**src/rtl/gmii2fifo_pack.sv**
```systemverilog
// GMII receive front end: strips preamble/SFD, packs BYTES octets per FIFO word, appends GAP zero words.
// Optional macro RXER_DROP_EN adds gmii_rx_er and drops frames that carry a receive error.
module gmii2fifo_pack #(
   parameter int         BYTES = 1,
   parameter logic [3:0] GAP   = 4'h2
) (
   input  logic                 gmii_rx_clk,
   input  logic                 sys_rst_n,
   input  logic                 gmii_rx_dv,
   input  logic [7:0]           gmii_rxd,
`ifdef RXER_DROP_EN
   input  logic                 gmii_rx_er,
`endif
   output logic [9*BYTES-1:0]   din,
   input  logic                 full,
   output logic                 wr_en,
   output logic                 wr_clk,
   output logic [15:0]          frame_count,
   output logic [15:0]          drop_count
);

   localparam int LW = (BYTES > 1) ? $clog2(BYTES) : 1;

   typedef enum logic [1:0] {IDLE, DATA, DROP, GAP_ST} state_t;

   state_t                state, state_n;
   logic [LW-1:0]         lane_cnt, lane_n;
   logic [8*BYTES-1:0]    data_p0, data_n, lane_data;
   logic [BYTES-1:0]      mask_p0, mask_n, lane_mask;
   logic [3:0]            gap_cnt, gap_n;
   logic                  written, written_n;
   logic [9*BYTES-1:0]    din_n;
   logic                  wr_en_n, frame_inc, drop_inc, flushed, last_lane, rx_err;

`ifdef RXER_DROP_EN
   assign rx_err = gmii_rx_er;
`else
   assign rx_err = 1'b0;
`endif

   assign wr_clk = gmii_rx_clk;

   function automatic logic [15:0] sat_inc(input logic [15:0] v);
      return (v == 16'hFFFF) ? v : v + 16'd1;
   endfunction

   // Merge the incoming byte into the lane selected by lane_cnt.
   always_comb begin
      lane_data = data_p0;
      lane_mask = mask_p0;
      for (int i = 0; i < BYTES; i++) begin
         if (LW'(i) == lane_cnt) begin
            lane_data[8*i +: 8] = gmii_rxd;
            lane_mask[i]        = 1'b1;
         end
      end
   end

   assign last_lane = (lane_cnt == LW'(BYTES-1));

   always_comb begin
      state_n   = state;
      lane_n    = lane_cnt;
      data_n    = data_p0;
      mask_n    = mask_p0;
      gap_n     = gap_cnt;
      written_n = written;
      din_n     = din;
      wr_en_n   = 1'b0;
      frame_inc = 1'b0;
      drop_inc  = 1'b0;
      flushed   = 1'b0;
      case (state)
         IDLE, GAP_ST: begin
            // A byte arriving during the gap abandons it and is judged as in IDLE.
            if (gmii_rx_dv) begin
               if (gmii_rxd == 8'hD5) begin
                  state_n   = DATA;
                  lane_n    = '0;
                  data_n    = '0;
                  mask_n    = '0;
                  written_n = 1'b0;
               end else if (state == GAP_ST) begin
                  state_n   = IDLE;
                  written_n = 1'b0;
               end
            end else if (state == GAP_ST && !full) begin
               din_n   = '0;
               wr_en_n = 1'b1;
               gap_n   = gap_cnt - 4'd1;
               if (gap_cnt == 4'd1) begin
                  state_n   = IDLE;
                  written_n = 1'b0;
               end
            end
         end
         DATA: begin
            if (gmii_rx_dv) begin
               if (rx_err) begin
                  state_n  = DROP;
                  drop_inc = 1'b1;
                  lane_n   = '0;
                  data_n   = '0;
                  mask_n   = '0;
               end else if (last_lane) begin
                  lane_n = '0;
                  data_n = '0;
                  mask_n = '0;
                  if (full) begin
                     state_n  = DROP;
                     drop_inc = 1'b1;
                  end else begin
                     din_n     = {lane_mask, lane_data};
                     wr_en_n   = 1'b1;
                     written_n = 1'b1;
                  end
               end else begin
                  lane_n = lane_cnt + 1'b1;
                  data_n = lane_data;
                  mask_n = lane_mask;
               end
            end else begin
               lane_n = '0;
               data_n = '0;
               mask_n = '0;
               if (lane_cnt != '0) begin
                  if (full) begin
                     drop_inc = 1'b1;
                  end else begin
                     din_n     = {mask_p0, data_p0};
                     wr_en_n   = 1'b1;
                     frame_inc = 1'b1;
                     flushed   = 1'b1;
                  end
               end else if (written) begin
                  frame_inc = 1'b1;
               end
               if ((written || flushed) && GAP != 4'd0) begin
                  state_n = GAP_ST;
                  gap_n   = GAP;
               end else begin
                  state_n = IDLE;
               end
            end
         end
         DROP: begin
            if (!gmii_rx_dv) begin
               if (written && GAP != 4'd0) begin
                  state_n = GAP_ST;
                  gap_n   = GAP;
               end else begin
                  state_n = IDLE;
               end
            end
         end
         default: state_n = IDLE;
      endcase
   end

   always_ff @(posedge gmii_rx_clk) begin
      if (!sys_rst_n) begin
         state       <= IDLE;
         lane_cnt    <= '0;
         data_p0     <= '0;
         mask_p0     <= '0;
         gap_cnt     <= '0;
         written     <= 1'b0;
         wr_en       <= 1'b0;
         din         <= '0;
         frame_count <= '0;
         drop_count  <= '0;
      end else begin
         state    <= state_n;
         lane_cnt <= lane_n;
         data_p0  <= data_n;
         mask_p0  <= mask_n;
         gap_cnt  <= gap_n;
         written  <= written_n;
         wr_en    <= wr_en_n;
         din      <= din_n;
         if (frame_inc) frame_count <= sat_inc(frame_count);
         if (drop_inc)  drop_count  <= sat_inc(drop_count);
      end
   end

endmodule

```
**config.mk**
```make
export PLATFORM = asap7
export DESIGN_NAME = gmii2fifo_pack
export DESIGN_NICKNAME = d
export VERILOG_FILES = /design/src/rtl/gmii2fifo_pack.sv
export SDC_FILE = /design/constraint.sdc
export NUM_CORES = 1
export LEC_CHECK = 0
export BUFFER_PORTS_ARGS = -buffer_cell BUFx2_ASAP7_75t_R
export CAP_MARGIN = 15
export CORE_MARGIN = 3
export CORE_UTILIZATION = 35
export CORNER = BC
export CTS_CLUSTER_SIZE = 28
export DETAILED_ROUTE_END_ITERATION = 12
export SYNTH_ARGS = -nofsm -noshare
export SYNTH_HDL_FRONTEND = slang
export SYNTH_SLANG_ARGS = --single-unit
```
**constraint.sdc**
```tcl
# times in ps, capacitances in fF
create_clock -name gmii_rx_clk -period 435 [get_ports gmii_rx_clk]
set_clock_uncertainty 20 [all_clocks]
set_input_delay 87 -clock gmii_rx_clk [delete_from_list [all_inputs] [get_ports gmii_rx_clk]]
set_output_delay 87 -clock gmii_rx_clk [all_outputs]
set_load 5 [all_outputs]
```
==> metrics, run 1 <==
worst path cell trace=BUFx2 > BUFx2 > BUFx2; Hold Crit Class=flip-flop to flip-flop; Starting Density=around 36%; Area Overhead vs Synth=16.9%; Mapped Area=37.1 um^2; Yosys cell types=30; total wire length=around 780 um; Logic pwr share=just over 3%; IO buf count=54; CP startpoint=gmii_rx_clk; I/O pins=between 50 and 60; Post-CTS Hold Fix Bufs=0; Pleak=roughly 28 nW; Finished Cell Area=43.4 um^2; vias in the first global route=about 2,500; final setup fails=0; Psw=roughly 0.073 mW; nets@finish=about 370; DP Area=approximately 42 um^2; overflow left after global routing=0; RR Endpoint=drop_count[10]; DIE HEIGHT=16.3 um; Avg Vias per Cell=slightly above 6; worst skew pair latency=about 45 ps; DR iter-0 viols=between 100 and 150; Longest Clk Path Bufs=2; core area=~100 um^2; Critical Path AT=roughly 290 ps; largest net degree at the start of global routing=between 40 and 50; WP data required=between 300 and 400 ps; DR pass1 iterations=3; worst hold stages=1; Internal=approximately 0.22 mW; Max Cap Viol=0; post-layout util=42.3%; max-slew violations=0; die span in x=approximately 16 um; Startpoint Class=clock port; Post-Syn Nets=318; clock group share of total power=between 40% and 50%; outcome=finished clean; R2R depth=5; slowest CP cell=BUFx2; drt drc=0; post-DR wirelength/cell=about 1.8 um; share of cells above drive strength 1=35.2%; DRT antenna net count=0; Hold Crit Start=frame_count[15]; Post-CTS Resized=0; Rows=37; Mean Syn Cell Area=0.121 um^2; via count=2,610; most common cell after layout, fill and taps aside=BUFx2; switch share=between 20% and 30%; Seq/Total Area, Yosys=38.5%; Final Hold Viols=0; flop-to-flop setup slack=between 150 and 200 ps; Setup WS pre-CTS=about 94 ps; Max IR drop VDD=~2.6 mV; power density over the cells=between 6000 and 7000 nW/um^2; Detail Placement HPWL=~620 um; worst relative slew slack=between 60% and 70%; Buf/Inv on CP=3; r2r startpoint=state[1]; gr usage total=under 10%; part of the power in registers=a little under three fifths; # Post-CTS Setup Buffers=0; Crit Path Max Fanout=14; Seq cells post-synth=49; Final GP Congestion=0.525; total negative slack=0 ps; CP top delay family=buffers and inverters; CTS tree=done; die area=approximately 270 um^2; Setup crit end kind=output port; RSZ-0062 raised after global routing=no; first-pass GRT wire length=1.22 mm; total CTS buffers=5; CP max stage delay=~26 ps; CTS H-tree lvls=2; hold path endpoint=frame_count[15]; Worst Max-Slew Pin Slew=around 100 ps; synth warn=1; # diodes=0; CTS Root Cell=BUFx2; commonest non-fill, non-tap cells in the layout=BUFx2 (59), INVx1 (51), DFFHQNx1 (49), AND3x1 (26), AND2x2 (25); setup ws final=approximately 42 ps; Reg clk slew, reported paths=about 35 ps; WS Path Type=clock port to output port; most used cell along the critical path=BUFx2; Cells after Synth=between 300 and 400
## worst max-delay path by stage
stage	to	cells past startpoint
floorplan	wr_clk	1
global placement	wr_clk	1
detailed placement	wr_clk	1
CTS	wr_clk	3
global route	wr_clk	3
finish	wr_clk	3
## flip-flops by register name (all words and copies together), names as in the netlist
| register | cells |
|---|---|
| frame_count | 16 |
| written | 1 |
| gap_cnt | 4 |
| din | 9 |
| state | 2 |
| drop_count | 16 |
| wr_en | 1 |
## logic make-up after synthesis
logic type                after synthesis  synth area share [%]
buffers and inverters                  66                  8.99
DFF                                    49                  38.5
xor gates and xnor gates               13                  5.66
AOI/OAI and AO/OA                      52                  15.1
and+or+nand+nor                       126                  31.8
## area by class of cell
cell class                 count  area (um^2)
fill                         539         59.1
timing repair buffer          54         3.95
multi-input combinational    191         19.5
sequential                    49         14.3
clock buffer                   8        0.904
clock inverter                 1        0.321
inverter                      52         2.29
tap                           74         2.16
## worst reg2reg max path: cells and delay by family, from the launching register on
family	cells	stage delay (ps)
flops	1	70
compound gates	1	11
buf+inv	1	29
simple gates	3	119
## Yosys cell counts
cell type / n / area [um^2]
INVx1: 51 / 2.23
DFFHQNx1: 49 / 14.3
AND3x1: 26 / 2.27
AND2x2: 25 / 2.19
AO21x1: 20 / 1.75
OR4x1: 14 / 1.43
NOR2x1: 13 / 1.14
BUFx2: 12 / 0.875
OAI21x1: 12 / 1.40
XNOR2x2: 12 / 1.92
NAND2x1: 10 / 0.875
OR3x1: 10 / 0.875
OR5x1: 8 / 0.933
AOI21x1: 7 / 0.816
OR2x2: 7 / 0.612
OA21x2: 6 / 0.612
AND5x1: 4 / 0.467
AND4x1: 3 / 0.306
OA211x2: 3 / 0.350
OR4x2: 3 / 0.350
BUFx3: 2 / 0.175
AND3x2: 1 / 0.102
AO31x2: 1 / 0.233
AO32x1: 1 / 0.117
AOI211x1: 1 / 0.175
INVx2: 1 / 0.0583
OA22x2: 1 / 0.146
OR2x4: 1 / 0.117
OR3x4: 1 / 0.131
XNOR2x1: 1 / 0.175
## layer usage
layer	track usage, %	wire [um]	share of wire, %	vias up
M4	2.88	110	14	28
M3	5.89	317	41	116
M7	0	0	0	-
M1	-	-	-	1120
M6	0	0	0	0
M2	7.63	322	41	1346
M5	0.852	27	3.5	0
## through the flow
stage / total power, mW / std cells / hold WS, ps
finish: 0.298 / 429 / 20.6
detailed placement: 0.195 / 421 / 19.6
global placement: 0.195 / 421 / 18.9
global route: 0.306 / 429 / 22.5
CTS: 0.301 / 429 / 21.4
floorplan: 0.192 / 306 / 17.2
## power by group through the flow
stage	logic (mW)	clock network [mW]	registers, mW
after global routing	0.00982	0.127	0.169
after detailed placement	0.00938	0.0101	0.176
final	0.00927	0.120	0.169
after floorplan	0.00638	0.0101	0.175
after global placement	0.00935	0.0101	0.176
after CTS	0.00939	0.122	0.169
Power figures use the tool's default switching activity.
==> run 2: changes to the inputs <==
Settings changed: ABC_AREA from default to 1.
==> run 2 against run 1 <==
  * Non-clock buffer count is 2 higher
  * Register-to-register slack improved by 11 ps
  * Critical path depth did not move
  * Via count rose by 13%
  * Power up 62%
  * Routed wire length increased by 11%
  * Highest routed layer unchanged
==> metrics, run 2 <==
top flop regs=drop_count (16), frame_count (16), din (9); adder-cell share of the synthesized area=0% (unchanged); largest family of logic cells by synthesized area=simple AND/OR/NAND/NOR gates; hold slack=17.1 ps (-3.57 ps); post-DR wirelength/cell=1.66 um (-8.4%); Rows=41 (+11%); # Post-CTS Setup Buffers=0 (unchanged); DP Area=50.4 um^2 (+19%); Detail Placement HPWL=710 um (+14%); Critical Path AT=286 ps (about the same); Yosys cell types=31 (+3.3%); CP max stage delay=25 ps (about the same); Finished Cell Area=51.4 um^2 (+18%); IO buf count=54 (unchanged); vias in the first global route=2,847 (+16%); max-slew violations=0 (unchanged); DIE HEIGHT=17.3 um (+6.3%); DRT antenna net count=0 (unchanged); xor/xnor share of the synthesized area=3.93% (-1.7 points); setup ws final=42.5 ps (+0.816 ps); Crit Path Max Fanout=13 (-1); Post-Syn Nets=395 (+24%); worst skew pair latency=44 ps (about the same); total CTS buffers=5 (unchanged); most used cell along the critical path=BUFx4; Main synth FF type=DFFHQNx1; post-layout util=41.1% (-1.2 points); first-pass GRT wire length=1.41 mm (+15%); outcome=finished clean; via count=2,951 (+13%); Reg clk slew, reported paths=21 ps (-14 ps); # diodes=0 (unchanged); Pleak=31.2 nW (+12%); Startpoint Class=clock port; Synth top area share=31.8% (-6.6 points); Post-CTS Resized=0 (unchanged); Max Cap Viol=0 (unchanged); CTS H-tree lvls=2 (unchanged); power density over the cells=9390 nW/um^2 (+37%); Cells after Synth=383 (+25%); asr flop ratio synth=0% (unchanged); Final Hold Viols=0 (unchanged); Seq cells post-synth=49 (unchanged); largest net degree at the start of global routing=29 (-33%); worst path cell trace=BUFx4 > BUFx4 > BUFx2; DR iter-0 viols=25 (-80%); gr usage total=3.57% (+0.076 points); placed cells=510 (+21%); synth cell count leaders=INVx1 (69), NAND2x1 (58), NOR2x1 (54), DFFHQNx1 (49), AOI21x1 (31); CTS tree=done; overflow left after global routing=0 (unchanged); Area Overhead vs Synth=14.6%; Max IR drop VDD=3.61 mV (+39%); simple-gate portion of the synthesized area=35.9% (+4.2 points); Mean Syn Cell Area=0.117 um^2 (-3.4%); WP data required=328 ps (about the same); RSZ-0062 raised after global routing=no; post-synthesis compound-gate area fraction=18.6% (+3.5 points); Finished Layout Cells=518 (+21%); Buf/Inv on CP=3 (unchanged); commonest non-fill, non-tap cells in the layout=INVx1 (69), NAND2x1 (58), BUFx2 (55), NOR2x1 (54), DFFHQNx1 (49); core area=125 um^2 (+22%); total wire length=859 um (+11%); synth warn=1 (unchanged); share of cells above drive strength 1=25.0% (-10 points); number of fill cells=675 (+25%); Final GP Congestion=0.499 (-4.9%); Post-CTS Hold Fix Bufs=0 (unchanged); WS Path Type=clock port to output port; Total Power=0.483 mW (+62%); Longest Clk Path Bufs=2 (unchanged); die area=300 um^2 (+13%); CTS Root Cell=BUFx4; Setup WS pre-CTS=93.7 ps (unchanged); most common cell after layout, fill and taps aside=INVx1; Hold Crit Class=flip-flop to flip-flop; slowest CP cell=BUFx4; Mapped Area=44.9 um^2 (+21%); drt drc=0 (unchanged); Starting Density=35.9% (-0.31 points); final setup fails=0 (unchanged); synth top area cells=DFFHQNx1 (32%), NAND2x1 (11%), NOR2x1 (11%), AOI21x1 (8.1%), INVx1 (6.7%); Setup crit end kind=output port; top-count cell post-synth=INVx1; worst relative slew slack=70.4% (+2.9 points); total negative slack=0 ps (unchanged); largest area contributor in the netlist=DFFHQNx1; nets@finish=447 (+22%); DR pass1 iterations=4 (+1); Seq/Total Area, Yosys=31.8% (-6.6 points); die span in x=17.3 um (+6.3%); Avg Vias per Cell=5.70 (-6.4%); Worst Max-Slew Pin Slew=94.7 ps (-9.41 ps); I/O pins=55 (unchanged); CP top delay family=buffers and inverters
==> run 2: final cells by class <==
type	instances	area, um^2	share of cell area (%)
clock buffers	9	1.06	2.07
inverters	73	3.27	6.35
multi-input cells	249	26.2	51.0
flip-flops and latches	49	14.3	27.8
well taps	82	2.39	4.65
repair buffers	56	4.18	8.14
==> run 2: layer usage <==
layer	wire (um)	GRT usage, %	vias up
M7	0	0	-
M6	0	0	0
M5	37	1.20	0
M4	92	2.25	29
M3	355	5.98	93
M2	374	8.20	1546
M1	-	-	1283
==> run 2: logic make-up after synthesis <==
family                    after synthesis
and+or+nand+nor                       168
xor gates and xnor gates               11
DFF                                    49
buffers and inverters                  85
AOI/OAI and AO/OA                      70
==> run 2: report_power, final <==
part           internal (mW)  total, mW  switching [mW]  leakage, nW
clock                 0.0595      0.122          0.0627        0.848
combinational         0.0621      0.153          0.0909         22.3
sequential             0.190      0.207          0.0177         8.07
==> run 2: final timing paths <==
kind / end / depth (start not counted) / slack, ps / startpoint
setup reg to reg: drop_count[0] / 7 / 191 / state[0]
hold reg to reg: drop_count[15] / 1 / 17 / drop_count[15]
hold / removal: drop_count[15] / 1 / 17 / drop_count[15]
setup / recovery: wr_clk / 3 / 42 / gmii_rx_clk
==> run 2: worst register-to-register path, stage by stage, from the launching register on <==
cell and delay [ps]:
DFFHQNx1 61, INVx2 20, NAND3x1 18, NOR2x1 35, INVx1 18, AOI21x1 36, NOR2x1 18, NOR2x1 9
==> run 3: changes to the inputs <==
--- a/config.mk
+++ b/config.mk
@@ -14,4 +14,5 @@
 export CTS_CLUSTER_SIZE = 28
 export DETAILED_ROUTE_END_ITERATION = 12
+export REMOVE_ABC_BUFFERS = 1
 export SYNTH_ARGS = -nofsm -noshare
 export SYNTH_HDL_FRONTEND = slang
--- a/constraint.sdc
+++ b/constraint.sdc
@@ -4,3 +4,3 @@
 set_input_delay 87 -clock gmii_rx_clk [delete_from_list [all_inputs] [get_ports gmii_rx_clk]]
 set_output_delay 87 -clock gmii_rx_clk [all_outputs]
-set_load 5 [all_outputs]
+set_load 10 [all_outputs]
==> run 3 against run 2 <==
  * Non-clock buffer count shrank 1
  * Register-to-register slack lost 2 ps
  * Worst setup slack lost 9.3 ps
  * Flip-flop and latch count is the same
  * Cell area shrank 0.51%
  * Sequential power is essentially flat
  * Via count grew 1.1%
  * Power grew 0.25%
  * Global-route usage grew 0.056 points
  * Critical endpoint unchanged
  * Largest cell class unchanged
==> metrics, run 3 (synthesized netlist as in run 2, its figures left out) <==
outcome=finished clean; vias in the first global route=2,781 (-2.3%); Total Power=0.484 mW (+0.25%); Final Hold Viols=0 (unchanged); Multi-input gate area=26.2 um^2 (unchanged); Longest Clk Path Bufs=2 (unchanged); worst relative slew slack=41.1% (-29 points); top flop regs=drop_count (16), frame_count (16), din (9); Rows=41 (unchanged); Worst Max-Slew Pin Slew=188 ps (+93.8 ps); I/O pins=55 (unchanged); nets@finish=446 (-0.22%); core area=125 um^2 (unchanged); Setup crit end kind=output port; Post-CTS Resized=0 (unchanged); # Post-CTS Setup Buffers=0 (unchanged); Startpoint Class=clock port; max-slew violations=0 (unchanged); Max Cap Viol=0 (unchanged); Final GP Congestion=0.492 (-1.4%); Starting Density=35.9% (unchanged); commonest non-fill, non-tap cells in the layout=INVx1 (69), NAND2x1 (58), NOR2x1 (54), BUFx2 (54), DFFHQNx1 (49); gr usage total=3.63% (+0.056 points); Reg clk slew, reported paths=23 ps (+2 ps); IO buf count=54 (unchanged); Max IR drop VDD=3.79 mV (+4.9%); Pleak=31.0 nW (-0.78%); share of cells above drive strength 1=24.8% (-0.17 points); total negative slack=0 ps (unchanged); most common cell after layout, fill and taps aside=INVx1; CTS Root Cell=BUFx4; Avg Vias per Cell=5.77 (+1.3%); Finished Layout Cells=517 (-0.19%); via count=2,984 (+1.1%); number of fill cells=663 (-1.8%); Critical Path AT=295 ps (+9 ps); # diodes=0 (unchanged); Area Overhead vs Synth=14.0%; largest net degree at the start of global routing=29 (unchanged); first-pass GRT wire length=1.41 mm (+0.36%); power density over the cells=9460 nW/um^2 (+0.76%); FF+latch area=14.3 um^2 (unchanged); total CTS buffers=5 (unchanged); RSZ-0062 raised after global routing=no; DR iter-0 viols=39 (+56%); die span in x=17.3 um (unchanged); worst skew pair latency=46 ps (+2 ps); Detail Placement HPWL=706 um (-0.63%); Crit Path Max Fanout=17 (+4); DRT antenna net count=0 (unchanged); WS Path Type=clock port to output port; placed cells=509 (-0.20%); Finished Cell Area=51.1 um^2 (-0.51%); WP data required=328 ps (about the same); final setup fails=0 (unchanged); post-DR wirelength/cell=1.71 um (+3.1%); Post-CTS Hold Fix Bufs=0 (unchanged); DR pass1 iterations=2 (-2); drt drc=0 (unchanged); Hold Crit Class=flip-flop to flip-flop; DP Area=50.3 um^2 (-0.17%); overflow left after global routing=0 (unchanged); CTS H-tree lvls=2 (unchanged); total wire length=884 um (+2.9%); DIE HEIGHT=17.3 um (unchanged); CTS tree=done; die area=300 um^2 (unchanged); post-layout util=40.9% (-0.21 points)
==> run 3: changes by cell type in the layout (fill, tap and decap cells not counted), sizes merged <==
cell / previous run / this run
INV: 73 / 76
BUF: 65 / 61
==> run 3: worst paths after layout <==
kind / start / end / slack, ps / cells past startpoint
min: drop_count[15] / drop_count[15] / 17 / 1
max reg2reg: state[0] / drop_count[3] / 189 / 7
max: gmii_rx_clk / wr_clk / 33 / 3
min reg2reg: drop_count[15] / drop_count[15] / 17 / 1
==> run 3: routing by layer <==
| metal | vias up | track usage, % | routed length, um |
|---|---|---|---|
| M1 | 1281 | - | - |
| M2 | 1559 | 7.85 | 350 |
| M3 | 110 | 6.31 | 386 |
| M4 | 34 | 2.84 | 120 |
| M5 | 0 | 0.896 | 26 |
| M6 | 0 | 0 | 0 |
| M7 | - | 0 | 0 |
==> run 3: final cells by class <==
cell class	count	area share [%]
sequential	49	27.9
multi-input combinational	249	51.3
clock buffer	6	1.14
timing repair buffer	55	8.01
clock inverter	3	0.599
tap	82	4.68
inverter	73	6.39
==> run 3: critical path: stages <==
cell and delay, ps:
BUFx4 18, BUFx4 27, BUFx2 29
==> run 3: power by group <==
part / switching, mW / leakage (nW) / internal [mW] / total [mW]
sequential: 0.0176 / 8.07 / 0.190 / 0.207
clock: 0.0810 / 0.669 / 0.0368 / 0.118
combinational: 0.0967 / 22.3 / 0.0620 / 0.159
total: 0.195 / 31.0 / 0.288 / 0.484
==> run 3: through the flow <==
stage               setup slack (ps)  hold slack, ps
finish                          33.2            16.9
global route                    28.6            18.7
CTS                             31.3            17.3
detailed placement              87.6            16.5
global placement                87.6            16.2
floorplan                        111            15.3
